## config.mk

```make
export PLATFORM = asap7
export DESIGN_NAME = seq_pattern_detector
export DESIGN_NICKNAME = d
export VERILOG_FILES = /design/src/rtl/pd_pkg.sv /design/src/rtl/pd_match_counter.sv /design/src/rtl/seq_pattern_detector.sv
export SDC_FILE = /design/constraint.sdc
export NUM_CORES = 1
export LEC_CHECK = 0
export ABC_AREA = 1
export BUFFER_PORTS_ARGS = -buffer_cell BUFx2_ASAP7_75t_R
export CAP_MARGIN = 15
export CORE_MARGIN = 1
export CORE_UTILIZATION = 60
export CORNER = BC
export CTS_CLUSTER_DIAMETER = 40
export DETAILED_ROUTE_END_ITERATION = 7
export HOLD_SLACK_MARGIN = 8.0
export PLACE_DENSITY = 0.81
export RECOVER_POWER = 25
export SLEW_MARGIN = 0
export SYNTH_ARGS = -nofsm -noshare
export SYNTH_HDL_FRONTEND = slang
export SYNTH_SLANG_ARGS = --single-unit
```

## constraint.sdc

```tcl
# times in ps, capacitances in fF
create_clock -name clk -period 564 [get_ports clk]
set_input_delay 112.8 -clock clk [delete_from_list [all_inputs] [get_ports clk]]
set_output_delay 112.8 -clock clk [all_outputs]
set_load 5 [all_outputs]
```

## src/rtl/pd_pkg.sv

```systemverilog
// Shared defaults, fill-state encoding and the saturating-increment helper
// for the sequence pattern detector.
package pd_pkg;

   localparam int          DEF_DIGIT_W  = 4;
   localparam int          DEF_PAT_LEN  = 4;
   localparam int          DEF_NUM_PAT  = 2;
   localparam int          DEF_CNT_W    = 8;
   // p0 = 0,5,3,1 and p1 = 0,6,1,9, oldest digit in the low nibble
   localparam logic [31:0] DEF_PAT_INIT = 32'h9160_1350;

   // History fill level: nothing, partial, or a complete comparison window
   typedef enum logic [1:0] {
      FILL_EMPTY   = 2'd0,
      FILL_FILLING = 2'd1,
      FILL_FULL    = 2'd2
   } fill_state_t;

   // Increment that sticks at max_val instead of wrapping
   function automatic logic [31:0] sat_inc(input logic [31:0] val, input logic [31:0] max_val);
      return (val >= max_val) ? max_val : val + 32'd1;
   endfunction

endpackage

```

## src/rtl/pd_match_counter.sv

```systemverilog
// Saturating per-pattern match counter. clr takes priority over inc.
module pd_match_counter
   import pd_pkg::*;
#(
   parameter int CNT_W = DEF_CNT_W
) (
   input  logic             clk,
   input  logic             reset_n,
   input  logic             inc,
   input  logic             clr,
   output logic [CNT_W-1:0] cnt
);

   localparam logic [31:0] CNT_MAX = 32'((64'd1 << CNT_W) - 64'd1);

   logic [CNT_W-1:0] cnt_q;
   logic [CNT_W-1:0] cnt_d;

   // Next count: flush, saturating increment, or hold
   always_comb begin
      cnt_d = cnt_q;
      if (clr) begin
         cnt_d = '0;
      end else if (inc) begin
         cnt_d = CNT_W'(sat_inc(32'(cnt_q), CNT_MAX));
      end
   end

   // Counter register
   always_ff @(posedge clk or negedge reset_n) begin
      if (!reset_n) cnt_q <= '0;
      else          cnt_q <= cnt_d;
   end

   assign cnt = cnt_q;

endmodule

```

## src/rtl/seq_pattern_detector.sv

```systemverilog
// Multi-pattern detector on a digit stream: the last PAT_LEN accepted digits
// are compared against NUM_PAT programmable patterns, overlapping matches
// included. Optional feature macro: PD_WILDCARD_EN (per-position care bits).
//
// Handshake: there is no back-pressure. A digit is consumed in every cycle
// where enable=1 and sync_clr=0; match/match_cnt report it one cycle later.
module seq_pattern_detector
   import pd_pkg::*;
#(
   parameter int DIGIT_W = DEF_DIGIT_W,
   parameter int PAT_LEN = DEF_PAT_LEN,
   parameter int NUM_PAT = DEF_NUM_PAT,
   parameter int CNT_W   = DEF_CNT_W,
   parameter logic [NUM_PAT*PAT_LEN*DIGIT_W-1:0] PAT_INIT = DEF_PAT_INIT,
   localparam int SEL_W  = (NUM_PAT > 1) ? $clog2(NUM_PAT) : 1,
   localparam int POS_W  = (PAT_LEN > 1) ? $clog2(PAT_LEN) : 1
) (
   input  logic                     clk,
   input  logic                     reset_n,
   input  logic                     enable,
   input  logic [DIGIT_W-1:0]       din,
   input  logic                     sync_clr,
   input  logic                     cfg_we,
   input  logic [SEL_W-1:0]         cfg_sel,
   input  logic [POS_W-1:0]         cfg_pos,
   input  logic [DIGIT_W-1:0]       cfg_digit,
`ifdef PD_WILDCARD_EN
   input  logic                     cfg_care,
`endif
   output logic [NUM_PAT-1:0]       match,
   output logic                     any_match,
   output logic [NUM_PAT*CNT_W-1:0] match_cnt,
   output fill_state_t              fill_state
);

   localparam int                FILL_W   = $clog2(PAT_LEN + 1);
   localparam logic [FILL_W-1:0] FILL_MAX = FILL_W'(PAT_LEN);

   // Index 0 is the oldest digit, PAT_LEN-1 the newest
   logic [PAT_LEN-1:0][DIGIT_W-1:0]              hist_q, hist_d, win;
   logic [NUM_PAT-1:0][PAT_LEN-1:0][DIGIT_W-1:0] pat_q, pat_d;
`ifdef PD_WILDCARD_EN
   logic [NUM_PAT-1:0][PAT_LEN-1:0]              care_q, care_d;
`endif
   logic [FILL_W-1:0]  fill_q, fill_d;
   fill_state_t        state_q, state_d;
   logic [NUM_PAT-1:0] match_q, match_d;
   logic               accept;
   logic               cfg_hit;

   assign accept  = enable & ~sync_clr;
   assign cfg_hit = cfg_we && (int'(cfg_sel) < NUM_PAT) && (int'(cfg_pos) < PAT_LEN);

   // Fill FSM: counts accepted digits up to a full window; sync_clr empties it
   always_comb begin
      state_d = state_q;
      fill_d  = fill_q;
      if (sync_clr) begin
         fill_d  = '0;
         state_d = FILL_EMPTY;
      end else if (accept && (fill_q != FILL_MAX)) begin
         fill_d  = fill_q + 1'b1;
         state_d = (fill_q + 1'b1 == FILL_MAX) ? FILL_FULL : FILL_FILLING;
      end
   end

   // History shift and comparison against the pre-write pattern values
   always_comb begin
      for (int k = 0; k < PAT_LEN - 1; k++) win[k] = hist_q[k+1];
      win[PAT_LEN-1] = din;
      hist_d  = hist_q;
      match_d = '0;
      if (sync_clr) begin
         hist_d = '0;
      end else if (accept) begin
         hist_d = win;
         if (fill_d == FILL_MAX) begin
            for (int p = 0; p < NUM_PAT; p++) begin
               match_d[p] = 1'b1;
               for (int k = 0; k < PAT_LEN; k++) begin
`ifdef PD_WILDCARD_EN
                  if (care_q[p][k] && (win[k] != pat_q[p][k])) match_d[p] = 1'b0;
`else
                  if (win[k] != pat_q[p][k]) match_d[p] = 1'b0;
`endif
               end
            end
         end
      end
   end

   // Pattern (and care) configuration writes; out-of-range indices are dropped
   always_comb begin
      pat_d = pat_q;
`ifdef PD_WILDCARD_EN
      care_d = care_q;
`endif
      if (cfg_hit) begin
         pat_d[cfg_sel][cfg_pos] = cfg_digit;
`ifdef PD_WILDCARD_EN
         care_d[cfg_sel][cfg_pos] = cfg_care;
`endif
      end
   end

   // State registers
   always_ff @(posedge clk or negedge reset_n) begin
      if (!reset_n) begin
         hist_q  <= '0;
         fill_q  <= '0;
         state_q <= FILL_EMPTY;
         match_q <= '0;
         pat_q   <= PAT_INIT;
`ifdef PD_WILDCARD_EN
         care_q  <= '1;
`endif
      end else begin
         hist_q  <= hist_d;
         fill_q  <= fill_d;
         state_q <= state_d;
         match_q <= match_d;
         pat_q   <= pat_d;
`ifdef PD_WILDCARD_EN
         care_q  <= care_d;
`endif
      end
   end

   // Counters step on the same edge that raises the match pulse
   for (genvar p = 0; p < NUM_PAT; p++) begin : g_cnt
      pd_match_counter #(.CNT_W(CNT_W)) u_cnt (
         .clk     (clk),
         .reset_n (reset_n),
         .inc     (match_d[p]),
         .clr     (sync_clr),
         .cnt     (match_cnt[p*CNT_W +: CNT_W])
      );
   end

   assign match      = match_q;
   assign any_match  = |match_q;
   assign fill_state = state_q;

endmodule

```

==> results of run 1 <==
worst max-delay path by stage:
| stage | start | end | slack [ps] | cells after the start |
|---|---|---|---|---|
| 2_1_floorplan | sync_clr | g_cnt[0].u_cnt.cnt[0] | 294 | 10 |
| 3_3_place_gp | sync_clr | g_cnt[0].u_cnt.cnt[5] | 250 | 9 |
| 3_5_place_dp | sync_clr | g_cnt[1].u_cnt.cnt[5] | 246 | 9 |
| 4_1_cts | g_cnt[0].u_cnt.cnt[7] | match_cnt[7] | 287 | 2 |
| 5_1_grt | g_cnt[0].u_cnt.cnt[7] | match_cnt[7] | 282 | 2 |
| 6_report | g_cnt[1].u_cnt.cnt[7] | match_cnt[15] | 288 | 2 |
cells in the mapped netlist:
master / instances
NOR2x1: 90
OA21x2: 4
AO21x1: 31
AND3x1: 14
XNOR2x2: 22
DFFASRHQNx1: 67
NOR2x2: 3
AOI21x1: 8
XOR2x2: 15
NOR3x1: 4
AOI211x1: 3
OAI21x1: 36
NAND2x1: 37
BUFx12f: 1
OR2x2: 1
NAND3x1: 30
BUFx2: 18
INVx2: 1
INVx3: 1
AO22x1: 15
AND4x1: 1
TIEHIx1: 1
AND2x4: 1
BUFx6f: 1
NAND2x2: 3
INVx1: 54
AND2x2: 5
OAI22x1: 2
AOI22x1: 2
cells by family after synthesis:
group / Yosys count / share of synthesized area
AND/OR/NAND/NOR: 189 / 0.293
AO/OA/AOI/OAI: 101 / 0.171
buffers and inverters: 76 / 0.0635
flip-flops: 67 / 0.383
XOR/XNOR: 37 / 0.0894
other: 1 / 0.000659
metrics by stage:
stage               std cells   util
floorplan                 537      -
global placement          629  0.673
detailed placement        629  0.673
CTS                       645  0.687
global route              645  0.687
finish                    645  0.687
layer usage:
layer	global-route usage	vias to the layer above	share of wire
M3	0.196	209	0.52
M4	0.0219	28	0.076
M6	0	0	0
M7	0	-	0
M5	0.0345	0	0.031
M1	-	1631	-
M2	0.208	2371	0.37
critical path, stage by stage, from the launching register on:
cell and delay, ps:
DFFASRHQNx1 77, INVx1 14, BUFx2 22
where the power goes:
group / total (uW) / internal [uW] / switching [uW]
Sequential: 181 / 152 / 29.5
Combinational: 139 / 69.8 / 69.0
Clock: 120 / 50.7 / 69.1
cell type report:
| cell class | count | share of cell area |
|---|---|---|
| sequential | 67 | 0.344 |
| tap | 76 | 0.0300 |
| tie | 67 | 0.0397 |
| clock buffer | 11 | 0.0152 |
| multi-input combinational | 327 | 0.497 |
| inverter | 56 | 0.0337 |
| clock inverter | 5 | 0.00552 |
| timing repair buffer | 36 | 0.0355 |
state kept, by name (all words and copies together), names as in the netlist:
name / cells
hist_q: 12
pat_q: 32
fill_state: 2
match: 2
fill_q: 3
g_cnt.u_cnt.cnt: 16
==> flow_summary_export.csv, run 1 <==
group,metric,value,unit
timing,hold_viol_final,0,
final_layout,diodes,0,
hold_path,hold_class,"register to register",
floorplanning,fp-row-count,38,
timing,fmax,3630,MHz
setup_path,worstPathArrival,163,ps
global_route,grt_pass1_vias,3935,
timing,setup_viol,0,
setup_path,startpoint_type,"register",
hold_path,min_from,"fill_state[0]",
clocking,postCtsSetupRepairBufs,0,
timing,finalCritPeriodShare,0.489,
timing,tightestPinTransition,248,ps
setup_path,worstPathRequired,451,ps
logic_synthesis,ys_ff_latch,67,
clocking,cts_root_buf,"BUFx2",
timing,rsz0062_at_grt,"no",
final_layout,multi_input_area,36.7,um^2
detailed_routing,wl_m3,585,um
final_layout,num-nets-final,580,
detailed_routing,route.detailed.drc,0,
hold_path,holdPathStages,1,
setup_path,crit_fanout,9,
pwr,p_leak,0.0354,uW
global_route,grt.total_usage,0.0939,
floorplanning,fp.dieW,12.5,um
pwr,peakVddDrop,0.00205,V
detailed_routing,route.m4.wl,86,um
timing,clock_skew,4.26,ps
clocking,cts-hold-fix-buffers,0,
timing,setup_slack,288,ps
logic_synthesis,ys_warn_count,1,
clocking,numCtsBuffers,9,
floorplanning,pin_count,37,
setup_path,reg2reg_from,"fill_q[1]",
detailed_routing,drtIter0Drc,47,
pwr,powerDensity,5960,mW/mm^2
clocking,htree_levels,3,
setup_path,worstSetupEndpointType,"primary output",
final_layout,seqCellArea,25.4,um^2
logic_synthesis,synth.top_cell.area_share,0.383,
detailed_routing,vias,4239,
final_layout,drive_gt1_frac,0.190,
place,placed_cell_area,72.4,um^2
timing,whs,37.7,ps
detailed_routing,wl_per_cell,1.75,um
floorplanning,die_y,12.5,um
global_route,grt_pass1_wl,1.86,mm
place,place_congestion,0.565,
timing,max_slew_margin,0.224,
flow_run,max_cap_viol_count,0,
final_layout,fillers,574,
final_layout,final_common_cell,"NOR2x1",
global_route,grt-ovfl-total,0,
floorplanning,initial_core_util,0.617,
final_layout,final_cell_mix,"90 x NOR2x1, 67 x DFFASRHQNx1, 67 x TIEHIx1",
logic_synthesis,syn_inst,471,
logic_synthesis,ys_types,29,
detailed_routing,drt_wl_total,1.13,mm
place,dp_slack,246,ps
place,portBuffers,36,
clocking,clock_path_buffers,2,
setup_path,r2r_end,"g_cnt[0].u_cnt.cnt[5]",
clocking,clkTransAtPathRegs,28,ps
detailed_routing,vias_per_cell,6.57,
logic_synthesis,ys_seq_area_frac,0.383,
pwr,total_power,440,uW
global_route,grt_max_degree,68,
floorplanning,core,107,um^2
clocking,cts_sinks,67,
clocking,cts_tree,"done",
setup_path,crit_type,"register to primary output",
place,hpwlAfterDp,879,um
timing,drv_slew,0,
clocking,worstSkewPairLatency,48,ps
final_layout,stdcell_area,73.9,um^2
detailed_routing,drtAntennaViolNets,0,
clocking,post_cts_resized,0,
logic_synthesis,synth.largest_area_cell,"DFFASRHQNx1",
logic_synthesis,synth.avg_cell_area,0.141,um^2
timing,tns,0,ps
logic_synthesis,synth.area.top_cells,"DFFASRHQNx1 38%, NOR2x1 12%, NAND3x1 7.3%",
final_layout,area_growth,11.4,%
hold_path,min_to,"fill_state[0]",
setup_path,rrSetupSlack,341,ps
setup_path,reg2reg_depth,7,
logic_synthesis,syn_area,66.4,um^2
status,status,"finished, final reports clean",
detailed_routing,wl_m2,422,um
detailed_routing,dr.pass1.iters,2,
floorplanning,dieArea,157,um^2
timing,period_minus_slack,276,ps
(Power assumes the default switching activity.)
==> run 2: changes to the inputs <==
- ABC_AREA: 1 -> 0
- PLACE_DENSITY: 0.81 -> 0.82
- clock period: 564 -> 265 ps (I/O delays scaled with it)
==> run 2 against run 1 <==
Compared with the run above: hold slack worse by 18 ps; sequential power is 110% higher; synthesized cell count down 26%; cell count decreased by 18%; flip-flop and latch count is the same.
==> flow_summary_export.csv, run 2 <==
group,metric,value,unit
status,status,"finished, final reports clean",
timing,setup_viol,0,
final_layout,regMostFlops,"pat_q",
detailed_routing,dr.pass1.iters,4,
timing,clock_skew,3.79,ps
clocking,clkTransAtPathRegs,25,ps
logic_synthesis,synth_comb_area_leader,"compound AO/OA/AOI/OAI gates",
clocking,cts_root_buf,"BUFx2",
detailed_routing,vias,3488,
timing,hold_viol_final,0,
clocking,numCtsBuffers,9,
clocking,cts_sinks,67,
detailed_routing,route.detailed.drc,0,
final_layout,multi_input_area,24.3,um^2
logic_synthesis,syn_area,52.7,um^2
detailed_routing,wl_per_cell,1.79,um
logic_synthesis,ys_ff_latch,67,
place,portBuffers,36,
clocking,postCtsSetupRepairBufs,0,
pwr,peakVddDrop,0.00422,V
timing,rsz0062_at_grt,"no",
floorplanning,fp-row-count,34,
pwr,p_leak,0.0300,uW
setup_path,worstPathArrival,265,ps
logic_synthesis,ys_seq_area_frac,0.482,
clocking,htree_levels,3,
detailed_routing,drtIter0Drc,116,
logic_synthesis,syn_inst,349,
logic_synthesis,synth.top_cell.area_share,0.482,
detailed_routing,vias_per_cell,6.63,
logic_synthesis,ys_async_sr_fraction,1.00,
clocking,worstSkewPairLatency,46,ps
place,place_congestion,0.558,
logic_synthesis,yosysMostFrequentCell,"DFFASRHQNx1",
logic_synthesis,synth_xor_area_frac,0.0949,
logic_synthesis,synth_compound_area_frac,0.185,
hold_path,hold_class,"primary input to register",
place,dp_cells,510,
setup_path,crit_type,"register to register",
global_route,grt.total_usage,0.0955,
logic_synthesis,synthAdderAreaFrac,0,
clocking,cts-hold-fix-buffers,0,
detailed_routing,drt_wl_total,943,um
setup_path,worstPathRequired,298,ps
global_route,grt_pass1_wl,1.55,mm
setup_path,worstSetupEndpointType,"register",
timing,tns,0,ps
logic_synthesis,ys_warn_count,1,
logic_synthesis,synth.avg_cell_area,0.151,um^2
timing,max_slew_margin,0.558,
floorplanning,die_y,11.4,um
logic_synthesis,yosys-top-cells-count,"67 x DFFASRHQNx1, 41 x INVx1, 35 x AO21x1",
flow_run,max_cap_viol_count,0,
final_layout,stdcell_area,61.3,um^2
final_layout,diodes,0,
final_layout,drive_gt1_frac,0.310,
pwr,powerDensity,14200,mW/mm^2
clocking,post_cts_resized,0,
global_route,grt_max_degree,37,
final_layout,final_cell_mix,"67 x DFFASRHQNx1, 67 x TIEHIx1, 48 x BUFx2",
logic_synthesis,synth-simple-area-share,0.181,
place,hpwlAfterDp,702,um
final_layout,fillers,455,
logic_synthesis,synth.largest_area_cell,"DFFASRHQNx1",
final_layout,num-nets-final,469,
timing,tightestPinTransition,142,ps
final_layout,fin_cells,526,
timing,finalCritPeriodShare,0.878,
timing,fmax,4300,MHz
floorplanning,pin_count,37,
place,placed_cell_area,59.5,um^2
global_route,grt-ovfl-total,0,
floorplanning,core,85.8,um^2
timing,drv_slew,0,
final_layout,seqCellArea,25.4,um^2
clocking,cts_tree,"done",
floorplanning,fp.dieW,11.4,um
clocking,clock_path_buffers,2,
logic_synthesis,synth.area.top_cells,"DFFASRHQNx1 48%, AO21x1 5.8%, NAND2x1 5.3%",
floorplanning,initial_core_util,0.614,
final_layout,largest_reg_flops,32,
setup_path,crit_fanout,3,
timing,period_minus_slack,233,ps
global_route,grt_pass1_vias,3256,
floorplanning,dieArea,129,um^2
setup_path,startpoint_type,"register",
logic_synthesis,ys.flop_type,"DFFASRHQNx1",
final_layout,area_growth,16.3,%
detailed_routing,drtAntennaViolNets,0,
logic_synthesis,ys_types,32,
run 2: changes by cell type after synthesis, sizes merged, moves of 11 or more:
cell / delta
OAI21: -36
OA211: +13
NAND3: -30
AND3: -12
NOR2: -66
OA21: +20
OR3: +11
INV: -15
run 2: layer usage:
metal  global-route usage  wire [um]  vias to the layer above
M3                  0.194        487                      189
M6                      0          0                        0
M4                 0.0271        105                       32
M5                 0.0301         28                        0
M2                  0.218        321                     1956
M7                      0          0                        -
M1                      -          -                     1311
run 2: where the power goes:
part / switching [uW] / internal [uW]
sequential: 44.3 / 334
clock: 137 / 147
combinational: 81.6 / 127
total: 263 / 608
run 2: final timing paths:
path / endpoint / start / depth (start not counted) / slack, ps
max in group asynchronous: hist_q[11] / reset_n / 2 / 155
min: g_cnt[1].u_cnt.cnt[6] / sync_clr / 2 / 19
max reg2reg: g_cnt[1].u_cnt.cnt[6] / hist_q[5] / 6 / 32
min reg2reg: g_cnt[1].u_cnt.cnt[6] / g_cnt[1].u_cnt.cnt[6] / 1 / 47
max: g_cnt[1].u_cnt.cnt[6] / hist_q[5] / 6 / 32
min in group asynchronous: g_cnt[1].u_cnt.cnt[4] / reset_n / 1 / 21
run 2: worst max-delay path: stages (launching register included):
cell and delay, ps:
DFFASRHQNx1 59, XOR2x1 23, OR4x1 28, OR5x1 36, OR5x1 38, OR3x1 24, AOI211x1 10
run 2: metrics by stage:
step	total power [uW]	hold WS, ps	worst slack [ps]	util
6_report	870	19.5	32.3	0.715
5_1_grt	894	17.4	28.7	0.715
4_1_cts	869	19.2	34.6	0.715
3_5_place_dp	593	46.9	25.0	0.694
3_3_place_gp	590	46.2	26.6	0.694
2_1_floorplan	557	27.2	49.8	-
run 2: cell families after synthesis:
group	Yosys count
AOI/OAI and AO/OA	93
xor gates and xnor gates	31
buffers and inverters	56
DFF	67
other	1
and+or+nand+nor	101
run 2: layout make-up:
cell class                      count  area share
Multi-Input combinational cell    225       0.396
Tap cell                           68      0.0324
Timing Repair Buffer               42      0.0509
Inverter                           41      0.0293
Clock buffer                       14      0.0262
Sequential cell                    67       0.414
Clock inverter                      2     0.00262
Tie cell                           67      0.0478
==> run 3: changes to the inputs <==
- REMOVE_ABC_BUFFERS: unset -> 1
==> run 3 against run 2 <==
Compared with the run above: non-clock buffer count is 1 lower; worst setup slack worse by 0.80 ps; flip-flop and latch count stayed put; critical path depth stayed put; global-route usage is 0.11 points lower; power is 4.7% lower; die area stayed put; sequential power hardly changed; via count is 0.54% lower; critical path type unchanged; largest cell class unchanged; largest power group unchanged; highest routed layer unchanged.
==> flow_summary_export.csv, run 3 (synthesis results as in run 2) <==
group,metric,value,unit
clocking,numCtsBuffers,9,
timing,fmax,4280,MHz
final_layout,final_util,0.710,
setup_path,reg2reg_depth,6,
pwr,internal_power,575,uW
timing,setup_viol,0,
timing,rsz0062_at_grt,"no",
flow_run,max_cap_viol_count,0,
timing,drv_slew,0,
final_layout,area_growth,15.6,%
timing,tightestPinTransition,156,ps
final_layout,final_cell_mix,"67 x DFFASRHQNx1, 67 x TIEHIx1, 46 x BUFx2",
final_layout,diodes,0,
place,portBuffers,36,
final_layout,drive_gt1_frac,0.305,
final_layout,largest_reg_flops,32,
clocking,cts_tree,"done",
setup_path,worstPathArrival,276,ps
timing,finalCritPeriodShare,0.881,
final_layout,seqCellArea,25.4,um^2
pwr,netSwitchingFraction,0.307,
detailed_routing,wl_per_cell,1.79,um
timing,max_slew_margin,0.514,
timing,tns,0,ps
pwr,powerDensity,13600,mW/mm^2
place,hpwlAfterDp,704,um
setup_path,crit_fanout,11,
pwr,p_clk_frac,0.294,
hold_path,hold_class,"primary input to async pin",
setup_path,startpoint_type,"register",
global_route,grt.total_usage,0.0944,
final_layout,regMostFlops,"pat_q",
place,place_congestion,0.540,
floorplanning,core,85.8,um^2
detailed_routing,dr.pass1.iters,4,
global_route,grt_pass1_vias,3276,
clocking,worstSkewPairLatency,45,ps
floorplanning,pin_count,37,
final_layout,num-nets-final,468,
final_layout,fillers,444,
clocking,cts_root_buf,"BUFx2",
detailed_routing,route.detailed.drc,0,
clocking,postCtsSetupRepairBufs,0,
setup_path,worstSetupEndpointType,"register",
pwr,p_leak,0.0296,uW
clocking,clkTransAtPathRegs,23,ps
global_route,grt_max_degree,35,
floorplanning,fp.dieW,11.4,um
pwr,share_seq_of_total_power,0.457,
timing,hold_viol_final,0,
detailed_routing,drtAntennaViolNets,0,
final_layout,multi_input_area,24.3,um^2
detailed_routing,vias_per_cell,6.63,
detailed_routing,drtIter0Drc,120,
setup_path,crit_type,"register to register",
clocking,htree_levels,3,
detailed_routing,vias,3469,
floorplanning,die_y,11.4,um
global_route,grt-ovfl-total,0,
pwr,switchingPower,254,uW
floorplanning,dieArea,129,um^2
setup_path,reg2reg_from,"hist_q[13]",
setup_path,rrSetupSlack,32,ps
clocking,cts_sinks,67,
timing,period_minus_slack,233,ps
setup_path,r2r_end,"g_cnt[0].u_cnt.cnt[2]",
floorplanning,fp-row-count,34,
clocking,clock_path_buffers,2,
global_route,grt_pass1_wl,1.53,mm
pwr,peakVddDrop,0.00374,V
clocking,post_cts_resized,0,
pwr,total_power,829,uW
clocking,cts-hold-fix-buffers,0,
setup_path,worstPathRequired,307,ps
floorplanning,initial_core_util,0.614,
detailed_routing,drt_wl_total,936,um
timing,clock_skew,3.41,ps
pwr,combPwrFrac,0.250,
status,status,"finished, final reports clean",
run 3: changes by cell type in the layout (fill, tap and decap cells not counted), sizes merged:
cell and change:
BUF -2, INV -1
run 3: per-stage QoR:
stage | worst slack (ps) | area [um^2] | instances | hold WS, ps
5_1_grt | 29.4 | 60.9 | 523 | 17.9
3_5_place_dp | 25.4 | 59.5 | 509 | 47.4
6_report | 31.5 | 60.9 | 523 | 15.9
2_1_floorplan | 49.9 | 54.4 | 400 | 27.2
3_3_place_gp | 27.4 | 59.5 | 509 | 46.2
4_1_cts | 34.0 | 60.9 | 523 | 19.8
run 3: cell type report:
class / count / share of cell area
clock buffer: 13 / 0.0223
clock inverter: 1 / 0.00144
inverter: 41 / 0.0295
multi-input combinational: 225 / 0.399
sequential: 67 / 0.417
tap: 68 / 0.0326
tie: 67 / 0.0481
timing repair buffer: 41 / 0.0500
run 3: how the worst max path moves through the flow:
stage	to	from	depth (start not counted)
after global placement	g_cnt[0].u_cnt.cnt[4]	din[0]	7
final	g_cnt[0].u_cnt.cnt[2]	hist_q[13]	6
after detailed placement	g_cnt[0].u_cnt.cnt[2]	din[0]	7
after global routing	g_cnt[0].u_cnt.cnt[2]	hist_q[13]	6
after CTS	g_cnt[0].u_cnt.cnt[2]	hist_q[13]	6
after floorplan	g_cnt[1].u_cnt.cnt[6]	hist_q[11]	6
run 3: worst max-delay path: stages, from the launching register on:
cell and delay [ps]:
DFFASRHQNx1 60, XNOR2x2 27, AND4x1 22, AND5x1 27
AND5x2 41, NOR2x1 27, AO21x2 23
run 3: routing by layer:
| layer | GRT usage | routed length [um] |
|---|---|---|
| M2 | 0.208 | 329 |
| M7 | 0 | 0 |
| M3 | 0.196 | 491 |
| M6 | 0 | 0 |
| M5 | 0.0311 | 29 |
| M4 | 0.0262 | 86 |
run 3: power by group through the flow:
stage               logic (uW)  clock network [uW]  registers (uW)
floorplan                  172                   0             380
detailed placement         205                   0             387
global route               215                 256             382
finish                     207                 243             379
global placement           202                   0             387
CTS                        206                 245             379
